[src/rtl/wave_dac_tx.sv]
`default_nettype none
// ============================================================================
// Module      : wave_dac_tx
// Description : Per-frame address capture, waveform table lookup and 16-bit
//               serial DAC transmitter with parallel debug output.
// Revision    : 1.0 - initial release
// ============================================================================
module wave_dac_tx #(
  parameter int         FRAME_CYC = 64,
  parameter logic [3:0] CTRL      = 4'b0011
) (
  input  logic       m_clk,
  input  logic       reset,
  input  logic       en,
  input  logic [7:0] addr_in,
  output logic [7:0] data_out,
  output logic       dac_sclk,
  output logic       dac_sync_n,
  output logic       dac_din,
  output logic       busy,
  output logic       frame_done
);

  localparam logic [2:0] c_IDLE    = 3'd0;
  localparam logic [2:0] c_CAPTURE = 3'd1;
  localparam logic [2:0] c_LOOKUP  = 3'd2;
  localparam logic [2:0] c_SHIFT   = 3'd3;
  localparam logic [2:0] c_DONE    = 3'd4;

  localparam logic [9:0] c_TIMER_MAX = 10'(FRAME_CYC - 1);

  logic [2:0]  r_state;
  logic [9:0]  r_timer;
  logic [7:0]  r_addr_q;
  logic [7:0]  r_sample_q;
  logic [15:0] r_word;
  logic [3:0]  r_bit_cnt;
  logic        r_phase;

  logic [6:0]  w_idx;
  logic [6:0]  w_fall;
  logic [7:0]  w_table;

  // addr[7] picks triangle (0) or square (1); addr[6] splits each into halves
  always_comb begin
    w_idx   = r_addr_q[6:0];
    w_fall  = 7'd127 - w_idx;
    w_table = 8'h00;
    if (r_addr_q[7]) begin
      w_table = w_idx[6] ? 8'h00 : 8'hFF;
    end else if (!w_idx[6]) begin
      w_table = {w_idx[5:0], 2'b00};
    end else begin
      w_table = {w_fall[5:0], 2'b00};
    end
  end

  always_ff @(posedge m_clk) begin
    if (reset) begin
      r_timer <= '0;
    end else if ((r_state == c_IDLE) && !en) begin
      r_timer <= '0;
    end else if (r_timer == c_TIMER_MAX) begin
      r_timer <= '0;
    end else begin
      r_timer <= r_timer + 10'd1;
    end
  end

  always_ff @(posedge m_clk) begin
    if (reset) begin
      r_state    <= c_IDLE;
      r_addr_q   <= '0;
      r_sample_q <= '0;
      r_word     <= '0;
      r_bit_cnt  <= '0;
      r_phase    <= 1'b0;
      data_out   <= '0;
      dac_sclk   <= 1'b0;
      dac_sync_n <= 1'b1;
      dac_din    <= 1'b0;
      busy       <= 1'b0;
      frame_done <= 1'b0;
    end else begin
      frame_done <= 1'b0;
      case (r_state)
        c_IDLE: begin
          if (en && (r_timer == 10'd0)) begin
            r_addr_q <= addr_in;
            busy     <= 1'b1;
            r_state  <= c_CAPTURE;
          end
        end
        c_CAPTURE: begin
          r_sample_q <= w_table;
          data_out   <= w_table;
          r_state    <= c_LOOKUP;
        end
        c_LOOKUP: begin
          r_word     <= {CTRL, r_sample_q, 4'b0000};
          dac_sync_n <= 1'b0;
          dac_sclk   <= 1'b0;
          dac_din    <= CTRL[3];
          r_bit_cnt  <= 4'd15;
          r_phase    <= 1'b0;
          r_state    <= c_SHIFT;
        end
        c_SHIFT: begin
          if (!r_phase) begin
            dac_sclk <= 1'b1;
            r_phase  <= 1'b1;
          end else if (r_bit_cnt == 4'd0) begin
            dac_sync_n <= 1'b1;
            dac_sclk   <= 1'b0;
            dac_din    <= 1'b0;
            busy       <= 1'b0;
            frame_done <= 1'b1;
            r_phase    <= 1'b0;
            r_state    <= c_DONE;
          end else begin
            // Next bit goes out with sclk low so it is settled before the rise
            dac_sclk  <= 1'b0;
            dac_din   <= r_word[r_bit_cnt - 4'd1];
            r_bit_cnt <= r_bit_cnt - 4'd1;
            r_phase   <= 1'b0;
          end
        end
        c_DONE: begin
          r_state <= c_IDLE;
        end
        default: begin
          r_state <= c_IDLE;
        end
      endcase
    end
  end

endmodule
`default_nettype wire

[config.mk]
export PLATFORM = ihp-sg13g2
export DESIGN_NAME = wave_dac_tx
export DESIGN_NICKNAME = d
export VERILOG_FILES = /design/src/rtl/wave_dac_tx.sv
export SDC_FILE = /design/constraint.sdc
export NUM_CORES = 1
export LEC_CHECK = 0
export ABC_CLOCK_PERIOD_IN_PS = 3200
export BUFFER_PORTS_ARGS = -buffer_cell sg13g2_buf_4
export CAP_MARGIN = 20
export CORE_MARGIN = 25
export CORE_UTILIZATION = 63
export DETAILED_ROUTE_END_ITERATION = 8
export GPL_TIMING_DRIVEN = 0
export PLACE_DENSITY = 0.87
export SLEW_MARGIN = 20
export SYNTH_ARGS = -nofsm -noshare
export SYNTH_HDL_FRONTEND = slang
export SYNTH_SLANG_ARGS = --single-unit
[constraint.sdc]
create_clock -name m_clk -period 3.2 [get_ports m_clk]
set_clock_uncertainty 0.2 [all_clocks]
set_input_delay 0.32 -clock m_clk [delete_from_list [all_inputs] [get_ports m_clk]]
set_output_delay 0.32 -clock m_clk [all_outputs]
set_load 0.01 [all_outputs]
==> results of run 1 <==
[logic make-up after synthesis]
| kind of cell | after synthesis |
|---|---|
| compound gates | 31 |
| mux | 11 |
| xor+xnor | 16 |
| buf+inv | 23 |
| other cells | 1 |
| flops | 45 |
| simple gates | 116 |
[placed cells by master, fill, tap and decap left out, types with 2 or more instances in the layout]
| master | count |
|---|---|
| sg13g2_nor2_1 | 25 |
| sg13g2_and4_1 | 2 |
| sg13g2_buf_1 | 22 |
| sg13g2_nand2b_1 | 11 |
| sg13g2_nor4_1 | 3 |
| sg13g2_dfrbpq_1 | 45 |
| sg13g2_nand4_1 | 2 |
| sg13g2_or2_1 | 5 |
| sg13g2_nor2b_1 | 19 |
| sg13g2_and2_1 | 4 |
| sg13g2_nand2_1 | 25 |
| sg13g2_a21o_1 | 2 |
| sg13g2_mux2_1 | 10 |
| sg13g2_a21oi_1 | 19 |
| sg13g2_o21ai_1 | 6 |
| sg13g2_xnor2_1 | 8 |
| sg13g2_a221oi_1 | 3 |
| sg13g2_nand3b_1 | 4 |
| sg13g2_buf_2 | 2 |
| sg13g2_inv_1 | 11 |
| sg13g2_buf_4 | 31 |
| sg13g2_nor3_1 | 8 |
| sg13g2_nor4_2 | 2 |
| sg13g2_tiehi | 45 |
| sg13g2_nand3_1 | 5 |
| sg13g2_xor2_1 | 8 |
[metrics by stage]
step	hold slack, ns	area (um2)	worst slack, ns	utilization (%)
6_report	0.102	5010	1.58	78.2
3_3_place_gp	0.0832	4790	1.51	74.9
4_1_cts	0.106	5010	1.56	78.2
5_1_grt	0.122	5010	1.43	78.2
3_5_place_dp	0.0945	4860	1.49	75.9
2_1_floorplan	0.0705	4470	1.74	-
[cell type report]
| cell class | count | area, um2 |
|---|---|---|
| clock buffers | 9 | 131 |
| plain buffers | 15 | 112 |
| inverters | 8 | 43.5 |
| clock inverters | 3 | 16.3 |
| flip-flops and latches | 45 | 2200 |
| multi-input cells | 174 | 1790 |
| fillers | 282 | 1400 |
| repair buffers | 31 | 385 |
| tie cells | 45 | 327 |
[registers in the layout, indices dropped and copies added (netlist names)]
register and cells:
dac_sync_n 1, r_sample_q 7, r_word 8, r_timer 10
r_bit_cnt 4, r_addr_q 8, dac_din 1, busy 1
r_state 3, frame_done 1, r_phase 1
[final timing paths]
| kind | start | slack (ns) | depth (start not counted) | endpoint |
|---|---|---|---|---|
| worst max-delay path | r_timer[6] | 1.58 | 4 | r_addr_q[7] |
| worst min-delay path | r_word[7] | 0.10 | 2 | r_word[7] |
| worst max register to register | r_timer[6] | 1.58 | 4 | r_addr_q[7] |
| worst min register to register | r_word[7] | 0.10 | 2 | r_word[7] |
[metal layers]
metal	track usage, %	share of wire, %	vias to the layer above
Metal5	0	0	-
Metal2	15.2	58	750
Metal1	-	-	975
Metal3	8.02	40	43
Metal4	0	2.7	0
[power by group through the flow]
stage | sequential (mW) | combinational [mW] | clock (mW)
6_report | 0.823 | 0.168 | 0.229
5_1_grt | 0.826 | 0.188 | 0.256
4_1_cts | 0.823 | 0.168 | 0.235
3_5_place_dp | 0.833 | 0.166 | 0
3_3_place_gp | 0.832 | 0.157 | 0
2_1_floorplan | 0.830 | 0.118 | 0
[critical path, delay by kind of cell, from the launching register on]
kind          cells  cell delay [ns]
flops             1             0.21
mux               1             0.26
simple gates      3             0.83
==> flow_summary.toml, run 1 <==
[status]
status = "completed"

[flow_run]
max_capacitance_violation_count = 0

[power_and_ir_drop]
power.density_cell_area_nw_per_um2 = 244
irDropWorstVdd_mv = 2.66
intPower_uw = 995
net_switching_power_uw = 225
report.power.total_mw = 1.22
combinational_cell_fraction_of_total_power_pct = 13.8
swShare_pct = 18.4
leakagePower_nw = 113
clock_power_share_pct = 18.7
share_seq_of_total_power_pct = 67.5

[synth]
yosysTopAreaCell = "sg13g2_dfrbpq_1"
synth.top_cell.area_share_pct = 53.1
synth-simple-area-share_pct = 24.8
yosysMostFrequentCell = "sg13g2_dfrbpq_1"
synth_mux_area_share_pct = 5.28
mappedNetlistArea_um2 = 4150
synth-compound-area-share_pct = 7.38
yosys_reg_bits = 45
synth.lib_cells_used.distinct = 28
post_synth_inst_count = 243
netlist_top_cells_count = "sg13g2_dfrbpq_1 (45), sg13g2_nand2_1 (25), sg13g2_nor2_1 (25)"
synthesis.area_per_instance_um2 = 17.1
combinational_family_with_the_most_area_after_synthesis = "simple AND/OR/NAND/NOR gates"
post_synth_xor_area_fraction_pct = 5.59
ys.warnings.count = 1
synth_top_cells_by_area = "sg13g2_dfrbpq_1 (53%), sg13g2_mux2_1 (4.4%), sg13g2_nand2_1 (4.4%), sg13g2_nor2_1 (4.4%), sg13g2_a21oi_1 (4.1%)"
synthFlopType = "sg13g2_dfrbpq_1"
yosysSeqAreaShare_pct = 53.1

[clock_tree]
insertion_delay_to_the_later_sink_of_the_worst_skew_pair_ns = 0.22
tritoncts_num_sinks = 45
worst_case_clock_buffer_depth = 2
cts_made_buffers = 9
cts_htree_levels = 3
cts_post_setup_buffers_inserted = 0
clkTransAtPathRegs_ns = 0.05
cts_tree = "done"
cts.repair.resized = 0
cts_root_buffer = "sg13g2_buf_4"
hold_buffers = 0

[worst_setup_path]
crit_path_cell_trace = "nor4_2, nand4_1, nor4_2, mux2_1"
worst-setup-path-type = "flop to flop"
timing.critical_path.fanout_max = 8
worstPathRequired_ns = 3.11
critical_path.startpoint_type = "flop"
worstPathArrival_ns = 1.53
timing.critical_path.mode_cell = "sg13g2_nor4_2"
cell_type_of_the_slowest_stage_on_the_worst_timing_path = "sg13g2_nor4_2"
critical_path.endpoint_type = "flop"
critical-path-max-stage-delay_ns = 0.45

[sta]
max-slew-margin-rel_pct = 79.8
setup_viol = 0
setup-tns-final_ns = 0
drv_slew = 0
max_freq_ghz = 0.618
min_period_over_period_pct = 50.6
grt_setup_unrepaired = "false"
hold_violations = 0
drv_fanout = 0
worst_slew_pin_slew_ns = 0.505
post-route-min-period_ns = 1.62

[drt]
route.antenna.remaining_nets = 0
drt_pre_antenna_iters = 4
wl_metal2_um = 3770
post_drt_wl_per_cell_um = 19.8
drcViolationCount = 0
number_of_vias_after_detailed_routing = 1768
number_of_design_rule_violations_left_by_the_first_detailed_router_iteration = 176
dr_wl_metal3_um = 2600
totalWireLength_um = 6540
post_drt_via_cell_ratio = 5.36
routed_length_on_metal4_um = 174

[global_route]
number_of_antenna_violations_at_the_first_check_in_global_routing = 0
grt_first_pass_wirelength_um = 10900
grt_overflow_total = 0
first_global_vias = 1867
grt_start_max_net_pins = 9
globalRouteTotalUtil_pct = 5.59

[layout]
drive_above_1_share_pct = 10.9
area_growth_pct = 20.5
antenna_cells = 0
final_cells = 330
num-nets-final = 340

[floorplanning]
design.die.area_um2 = 17200
fp.dieW_um = 131
placementRows = 21
initial_core_util_pct = 64.9
die_height_um = 131
pin_count = 24
floorplan.tapcells = 0
core_area_um2 = 6400

[hold_path]
worst_hold_path_type = "flop to flop"

[place]
dpl.cell_count = 318
hpwlAfterDp_um = 5090
place_congestion = 0.479
portBuffers = 22
(Power assumes the default switching activity.)
==> run 2, diff against run 1 <==
--- a/config.mk
+++ b/config.mk
@@ -5,14 +5,14 @@
 export SDC_FILE = /design/constraint.sdc
 export NUM_CORES = 1
 export LEC_CHECK = 0
-export ABC_CLOCK_PERIOD_IN_PS = 3200
+export ABC_CLOCK_PERIOD_IN_PS = 1600
 export BUFFER_PORTS_ARGS = -buffer_cell sg13g2_buf_4
 export CAP_MARGIN = 20
 export CORE_MARGIN = 25
-export CORE_UTILIZATION = 63
+export CORE_UTILIZATION = 58
 export DETAILED_ROUTE_END_ITERATION = 8
 export GPL_TIMING_DRIVEN = 0
-export PLACE_DENSITY = 0.87
+export PLACE_DENSITY = 0.81
 export SLEW_MARGIN = 20
 export SYNTH_ARGS = -nofsm -noshare
 export SYNTH_HDL_FRONTEND = slang
==> constraint.sdc (replaced) <==
create_clock -name m_clk -period 1.6 [get_ports m_clk]
set_clock_uncertainty 0.2 [all_clocks]
set_input_delay 0.16 -clock m_clk [delete_from_list [all_inputs] [get_ports m_clk]]
set_output_delay 0.16 -clock m_clk [all_outputs]
set_load 0.01 [all_outputs]
==> run 2 against run 1 <==
  * Global-route usage is 0.39 points lower
  * Routed wire length is 2.8% lower
  * Final cell count is 2.7% higher
  * Maximum frequency is 13% higher
  * Total power is 100% higher
  * Critical path depth is 1 higher
  * Via count is 2.3% lower
  * Clock-buffer cell count stayed put
  * Worst hold slack worse by 0.040 ns
  * Critical path type unchanged
  * Largest power group unchanged
==> flow_summary.toml, run 2 (synthesis gave the netlist of run 1 again) <==
[layout]
layout_common_cells = "sg13g2_dfrbpq_1 (45), sg13g2_tiehi (45), sg13g2_buf_4 (31)"
biggestRegsByFlops = "r_timer (10), r_addr_q (8), r_word (8)"
antenna_cells = 0
post-route-cell-area_um2 = 5170
area_growth_pct = 24.5
largest_reg_flops = 10
layout.core_utilization_pct = 74.1
top_register_by_number_of_flip_flops = "r_timer"
drive_above_1_share_pct = 12.1
num-nets-final = 349

[power_and_ir_drop]
swShare_pct = 18.0
share_seq_of_total_power_pct = 67.1
net_switching_power_uw = 440
combinational_cell_fraction_of_total_power_pct = 14.6
irDropWorstVdd_mv = 3.47
intPower_mw = 2.01
clock_power_share_pct = 18.3
leakagePower_nw = 143
report.power.total_mw = 2.45
power.density_cell_area_nw_per_um2 = 474

[drt]
number_of_vias_after_detailed_routing = 1727
number_of_design_rule_violations_left_by_the_first_detailed_router_iteration = 82
post_drt_wl_per_cell_um = 18.8
routed_length_on_metal4_um = 89
post_drt_via_cell_ratio = 5.09
drcViolationCount = 0
dr_wl_metal3_um = 2640
route.antenna.remaining_nets = 0
wl_metal2_um = 3630
totalWireLength_um = 6360
drt_pre_antenna_iters = 4

[global_route]
number_of_antenna_violations_at_the_first_check_in_global_routing = 0
grt_overflow_total = 0
grt_first_pass_wirelength_um = 10600
first_global_vias = 1774
grt_start_max_net_pins = 9
globalRouteTotalUtil_pct = 5.20

[floorplanning]
initial_core_util_pct = 59.5
core_area_um2 = 6990
die_height_um = 135
fp.dieW_um = 135
placementRows = 22
pin_count = 24
design.die.area_um2 = 18100
floorplan.tapcells = 0

[clock_tree]
clkTransAtPathRegs_ns = 0.05
worst_case_clock_buffer_depth = 2
cts_htree_levels = 3
insertion_delay_to_the_later_sink_of_the_worst_skew_pair_ns = 0.22
cts_made_buffers = 9
tritoncts_num_sinks = 45
cts_root_buffer = "sg13g2_buf_4"
cts_tree = "done"

[sta]
drv_fanout = 0
drv_slew = 0
min_period_over_period_pct = 89.2
setup_viol = 0
max_freq_ghz = 0.701
post-route-min-period_ns = 1.43
setup-tns-final_ns = 0
max-slew-margin-rel_pct = 82.0
hold_violations = 0
worst_slew_pin_slew_ns = 0.451
grt_setup_unrepaired = "false"

[place]
hpwlAfterDp_um = 5010
place_congestion = 0.487
portBuffers = 22
postPlaceCellArea_um2 = 4860

[worst_setup_path]
worstPathRequired_ns = 1.51
worst-setup-path-type = "flop to flop"
critical-path-max-stage-delay_ns = 0.22
critical_path.endpoint_type = "flop"
cell_type_of_the_slowest_stage_on_the_worst_timing_path = "sg13g2_nand4_1"
crit_path_cell_trace = "nor4_2, nand4_1, nor4_2, buf_8, mux2_1"
critical_path.startpoint_type = "flop"
worstPathArrival_ns = 1.34
timing.critical_path.mode_cell = "sg13g2_nor4_2"
timing.critical_path.fanout_max = 8

[status]
status = "completed"

[hold_path]
worst_hold_path_type = "input port to flop"

[flow_run]
max_capacitance_violation_count = 0
[run 2: worst paths after layout]
| check | from | slack (ns) | to | cells past startpoint |
|---|---|---|---|---|
| worst min-delay path | reset | 0.06 | r_bit_cnt[0] | 3 |
| worst max-delay path | r_timer[6] | 0.17 | r_addr_q[1] | 5 |
| worst min register to register | r_word[12] | 0.10 | r_word[12] | 2 |
| worst max register to register | r_timer[6] | 0.17 | r_addr_q[1] | 5 |
[run 2: final cells by class]
class                   instances  area [um2]
flip-flops and latches         45        2200
clock buffers                   9         131
repair buffers                 40         543
clock inverters                 3        16.3
inverters                       8        43.5
plain buffers                  15         112
multi-input cells             174        1800
fillers                       306        1810
tie cells                      45         327
[run 2: repair_timing]
action / 4_1_cts / 5_1_grt
pin swaps: 1 / 0
resized for setup: 0 / 4
hold buffers: 8 / 0
setup endpoints to repair: 8 / 15
hold endpoints to repair: 8 / 0
setup buffers: 1 / 0
[run 2: critical path, delay by kind of cell, from the launching register on]
| kind | cells | cell delay [ns] |
|---|---|---|
| AND/OR/NAND/NOR | 3 | 0.61 |
| buffers and inverters | 1 | 0.13 |
| flip-flops | 1 | 0.21 |
| multiplexers | 1 | 0.16 |
[run 2: power groups by stage]
stage | sequential (mW) | clock [mW] | combinational [mW]
after floorplan | 1.66 | 0 | 0.237
after CTS | 1.65 | 0.469 | 0.353
after detailed placement | 1.67 | 0 | 0.332
after global placement | 1.66 | 0 | 0.314
after global routing | 1.65 | 0.504 | 0.396
final | 1.65 | 0.449 | 0.358
[run 2: stage by stage]
step / hold slack [ns] / std cells / setup slack [ns]
after floorplan: 0.0705 / 287 / 0.189
after global placement: 0.0858 / 309 / -0.0323
after detailed placement: 0.0842 / 318 / -0.0589
after CTS: 0.0491 / 339 / 0.00435
after global routing: 0.0718 / 339 / 0.0611
final: 0.0620 / 339 / 0.173
[run 2: per-layer routing]
layer / vias up / global-route usage (%) / share of wire [%]
Metal3: 20 / 7.77 / 42
Metal2: 718 / 13.7 / 57
Metal1: 989 / - / -
Metal4: 0 / 0 / 1.4
Metal5: - / 0 / 0
==> run 3, diff against run 2 <==
--- a/config.mk
+++ b/config.mk
@@ -5,7 +5,7 @@
 export SDC_FILE = /design/constraint.sdc
 export NUM_CORES = 1
 export LEC_CHECK = 0
-export ABC_CLOCK_PERIOD_IN_PS = 1600
+export ABC_CLOCK_PERIOD_IN_PS = 1400
 export BUFFER_PORTS_ARGS = -buffer_cell sg13g2_buf_4
 export CAP_MARGIN = 20
 export CORE_MARGIN = 25
==> constraint.sdc (replaced) <==
create_clock -name m_clk -period 1.4 [get_ports m_clk]
set_clock_uncertainty 0.2 [all_clocks]
set_input_delay 0.14 -clock m_clk [delete_from_list [all_inputs] [get_ports m_clk]]
set_output_delay 0.14 -clock m_clk [all_outputs]
set_load 0.01 [all_outputs]
==> run 3 against run 2 <==
  * Sequential cell count stayed put
  * Cell area is 2.2% higher
  * Worst hold slack worse by 0.019 ns
  * Routed wire length is 9.7% higher
  * Critical path type unchanged
==> flow_summary.toml, run 3 (synthesis gave the netlist of run 1 again) <==
[sta]
drv_fanout = 0
setup_viol = 0
max_freq_ghz = 0.739
drv_slew = 0
setup-tns-final_ns = 0
post-route-min-period_ns = 1.35
max-slew-margin-rel_pct = 88.9
worst_slew_pin_slew_ns = 0.278
min_period_over_period_pct = 96.7
grt_setup_unrepaired = "true"
timing.final.ws_setup_ns = 0.0464
hold_violations = 0

[power_and_ir_drop]
share_seq_of_total_power_pct = 65.2
net_switching_power_uw = 540
clock_power_share_pct = 19.8
irDropWorstVdd_mv = 7.93
combinational_cell_fraction_of_total_power_pct = 15.0
intPower_mw = 2.34
swShare_pct = 18.7
leakagePower_nw = 136
power.density_cell_area_nw_per_um2 = 545

[worst_setup_path]
setup.reg_to_reg.worst_slack_ns = 0.05
beginning_of_the_critical_path = "r_timer[6]"
worstPathRequired_ns = 1.32
worstPathArrival_ns = 1.27
critical_path.endpoint_type = "flop"
worstReg2RegStart = "r_timer[6]"
worst-setup-path-type = "flop to flop"
timing.critical_path.fanout_max = 8
critical_path.startpoint_type = "flop"
r2r_end = "r_addr_q[7]"
ff2ff_path_depth = 5

[global_route]
number_of_antenna_violations_at_the_first_check_in_global_routing = 0
metal2_usage_pct = 14.9
globalRouteTotalUtil_pct = 5.55
first_global_vias = 1861
grt_overflow_total = 0
globalRoutemetal3Util_pct = 8.12
most_used_routing_layer_in_global_routing = "Metal2"
grt_first_pass_wirelength_um = 11200
metal4_usage_pct = 0
grt_start_max_net_pins = 9

[floorplanning]
floorplan.tapcells = 0
die_height_um = 135
initial_core_util_pct = 59.5
placementRows = 22
design.die.area_um2 = 18100
pin_count = 24
core_area_um2 = 6990
fp.dieW_um = 135

[layout]
top_register_by_number_of_flip_flops = "r_timer"
layout.core_utilization_pct = 75.7
drive_above_1_share_pct = 13.5
largest_reg_flops = 10
mostFrequentLayoutCell = "sg13g2_tiehi"
biggestRegsByFlops = "r_timer (10), r_addr_q (8), r_word (8)"
layout_common_cells = "sg13g2_tiehi (45), sg13g2_dfrbpq_1 (42), sg13g2_buf_4 (32)"
area_growth_pct = 27.2
ff_latch_area_um2 = 2210
num-nets-final = 355
final_cells = 349
post-route-cell-area_um2 = 5290
multiInputGateArea_um2 = 1810
fillerInstances = 314
antenna_cells = 0

[drt]
number_of_vias_after_detailed_routing = 1859
dr_wl_metal3_um = 2820
post_drt_wl_per_cell_um = 20.0
routed_length_on_metal4_um = 179
route.antenna.remaining_nets = 0
drt_pre_antenna_iters = 4
drcViolationCount = 0
totalWireLength_um = 6970
number_of_design_rule_violations_left_by_the_first_detailed_router_iteration = 106
wl_metal2_um = 3980
post_drt_via_cell_ratio = 5.33

[hold_path]
worst_hold_path_type = "input port to flop"
timing.hold.worst_path_depth = 3
worstHoldEndpoint = "r_bit_cnt[0]"
hp-start = "reset"

[place]
place_congestion = 0.487
portBuffers = 22
dpl.cell_count = 318
preCtsSetupSlack_ns = -0.245
postPlaceCellArea_um2 = 4860
hpwlAfterDp_um = 5170

[clock_tree]
worst_case_clock_buffer_depth = 2
cts_tree = "done"
insertion_delay_to_the_later_sink_of_the_worst_skew_pair_ns = 0.23
clkTransAtPathRegs_ns = 0.05
cts_htree_levels = 3
tritoncts_num_sinks = 45
cts_root_buffer = "sg13g2_buf_4"
cts_made_buffers = 9

[status]
status = "completed"

[flow_run]
max_capacitance_violation_count = 0
## run 3: stage by stage
| stage | hold WS (ns) | total power [mW] |
|---|---|---|
| 2_1_floorplan | 0.0705 | 2.17 |
| 3_3_place_gp | 0.0858 | 2.26 |
| 3_5_place_dp | 0.0932 | 2.28 |
| 4_1_cts | 0.0310 | 2.88 |
| 5_1_grt | 0.0510 | 3.00 |
| 6_report | 0.0427 | 2.88 |
## run 3: worst max path at each step
stage                     slack (ns)     endpoint
after floorplan               0.0003  r_addr_q[0]
after global placement         -0.22  r_addr_q[3]
after detailed placement       -0.24  r_addr_q[0]
after CTS                      0.003  r_addr_q[3]
after global routing           -0.01  r_addr_q[3]
final                           0.05  r_addr_q[7]
## run 3: layout make-up
class / instances / share of cell area, %
plain buffers: 15 / 2.13
clock buffers: 13 / 3.02
clock inverters: 3 / 0.309
inverters: 8 / 0.858
multi-input cells: 174 / 34.2
flip-flops and latches: 45 / 41.8
tie cells: 45 / 6.18
repair buffers: 46 / 11.5
## run 3: what timing repair did
item | CTS | global route
hold buffers | 8 | 0
setup endpoints to repair | 24 | 22
resized for setup | 4 | 8
setup buffers | 5 | 2
pin swaps | 3 | 4
cloned | 0 | 0
hold endpoints to repair | 8 | 0
## run 3: critical path, cell delays in order, from the launching register on
cell	delay (ns)
sg13g2_dfrbpq_2	0.20
sg13g2_nor4_2	0.17
sg13g2_nand4_1	0.19
sg13g2_nor4_2	0.18
sg13g2_buf_8	0.14
sg13g2_mux2_1	0.16
## run 3: power groups by stage
| stage | logic [mW] | registers [mW] | clock network, mW |
|---|---|---|---|
| CTS | 0.415 | 1.88 | 0.585 |
| detailed placement | 0.380 | 1.90 | 0 |
| finish | 0.433 | 1.88 | 0.570 |
| floorplan | 0.271 | 1.90 | 0 |
| global placement | 0.359 | 1.90 | 0 |
| global route | 0.476 | 1.89 | 0.633 |
## run 3: routing by layer
metal / share of wire, % / vias up
Metal5: 0 / -
Metal4: 2.6 / 0
Metal3: 40 / 31
Metal2: 57 / 814
Metal1: - / 1014
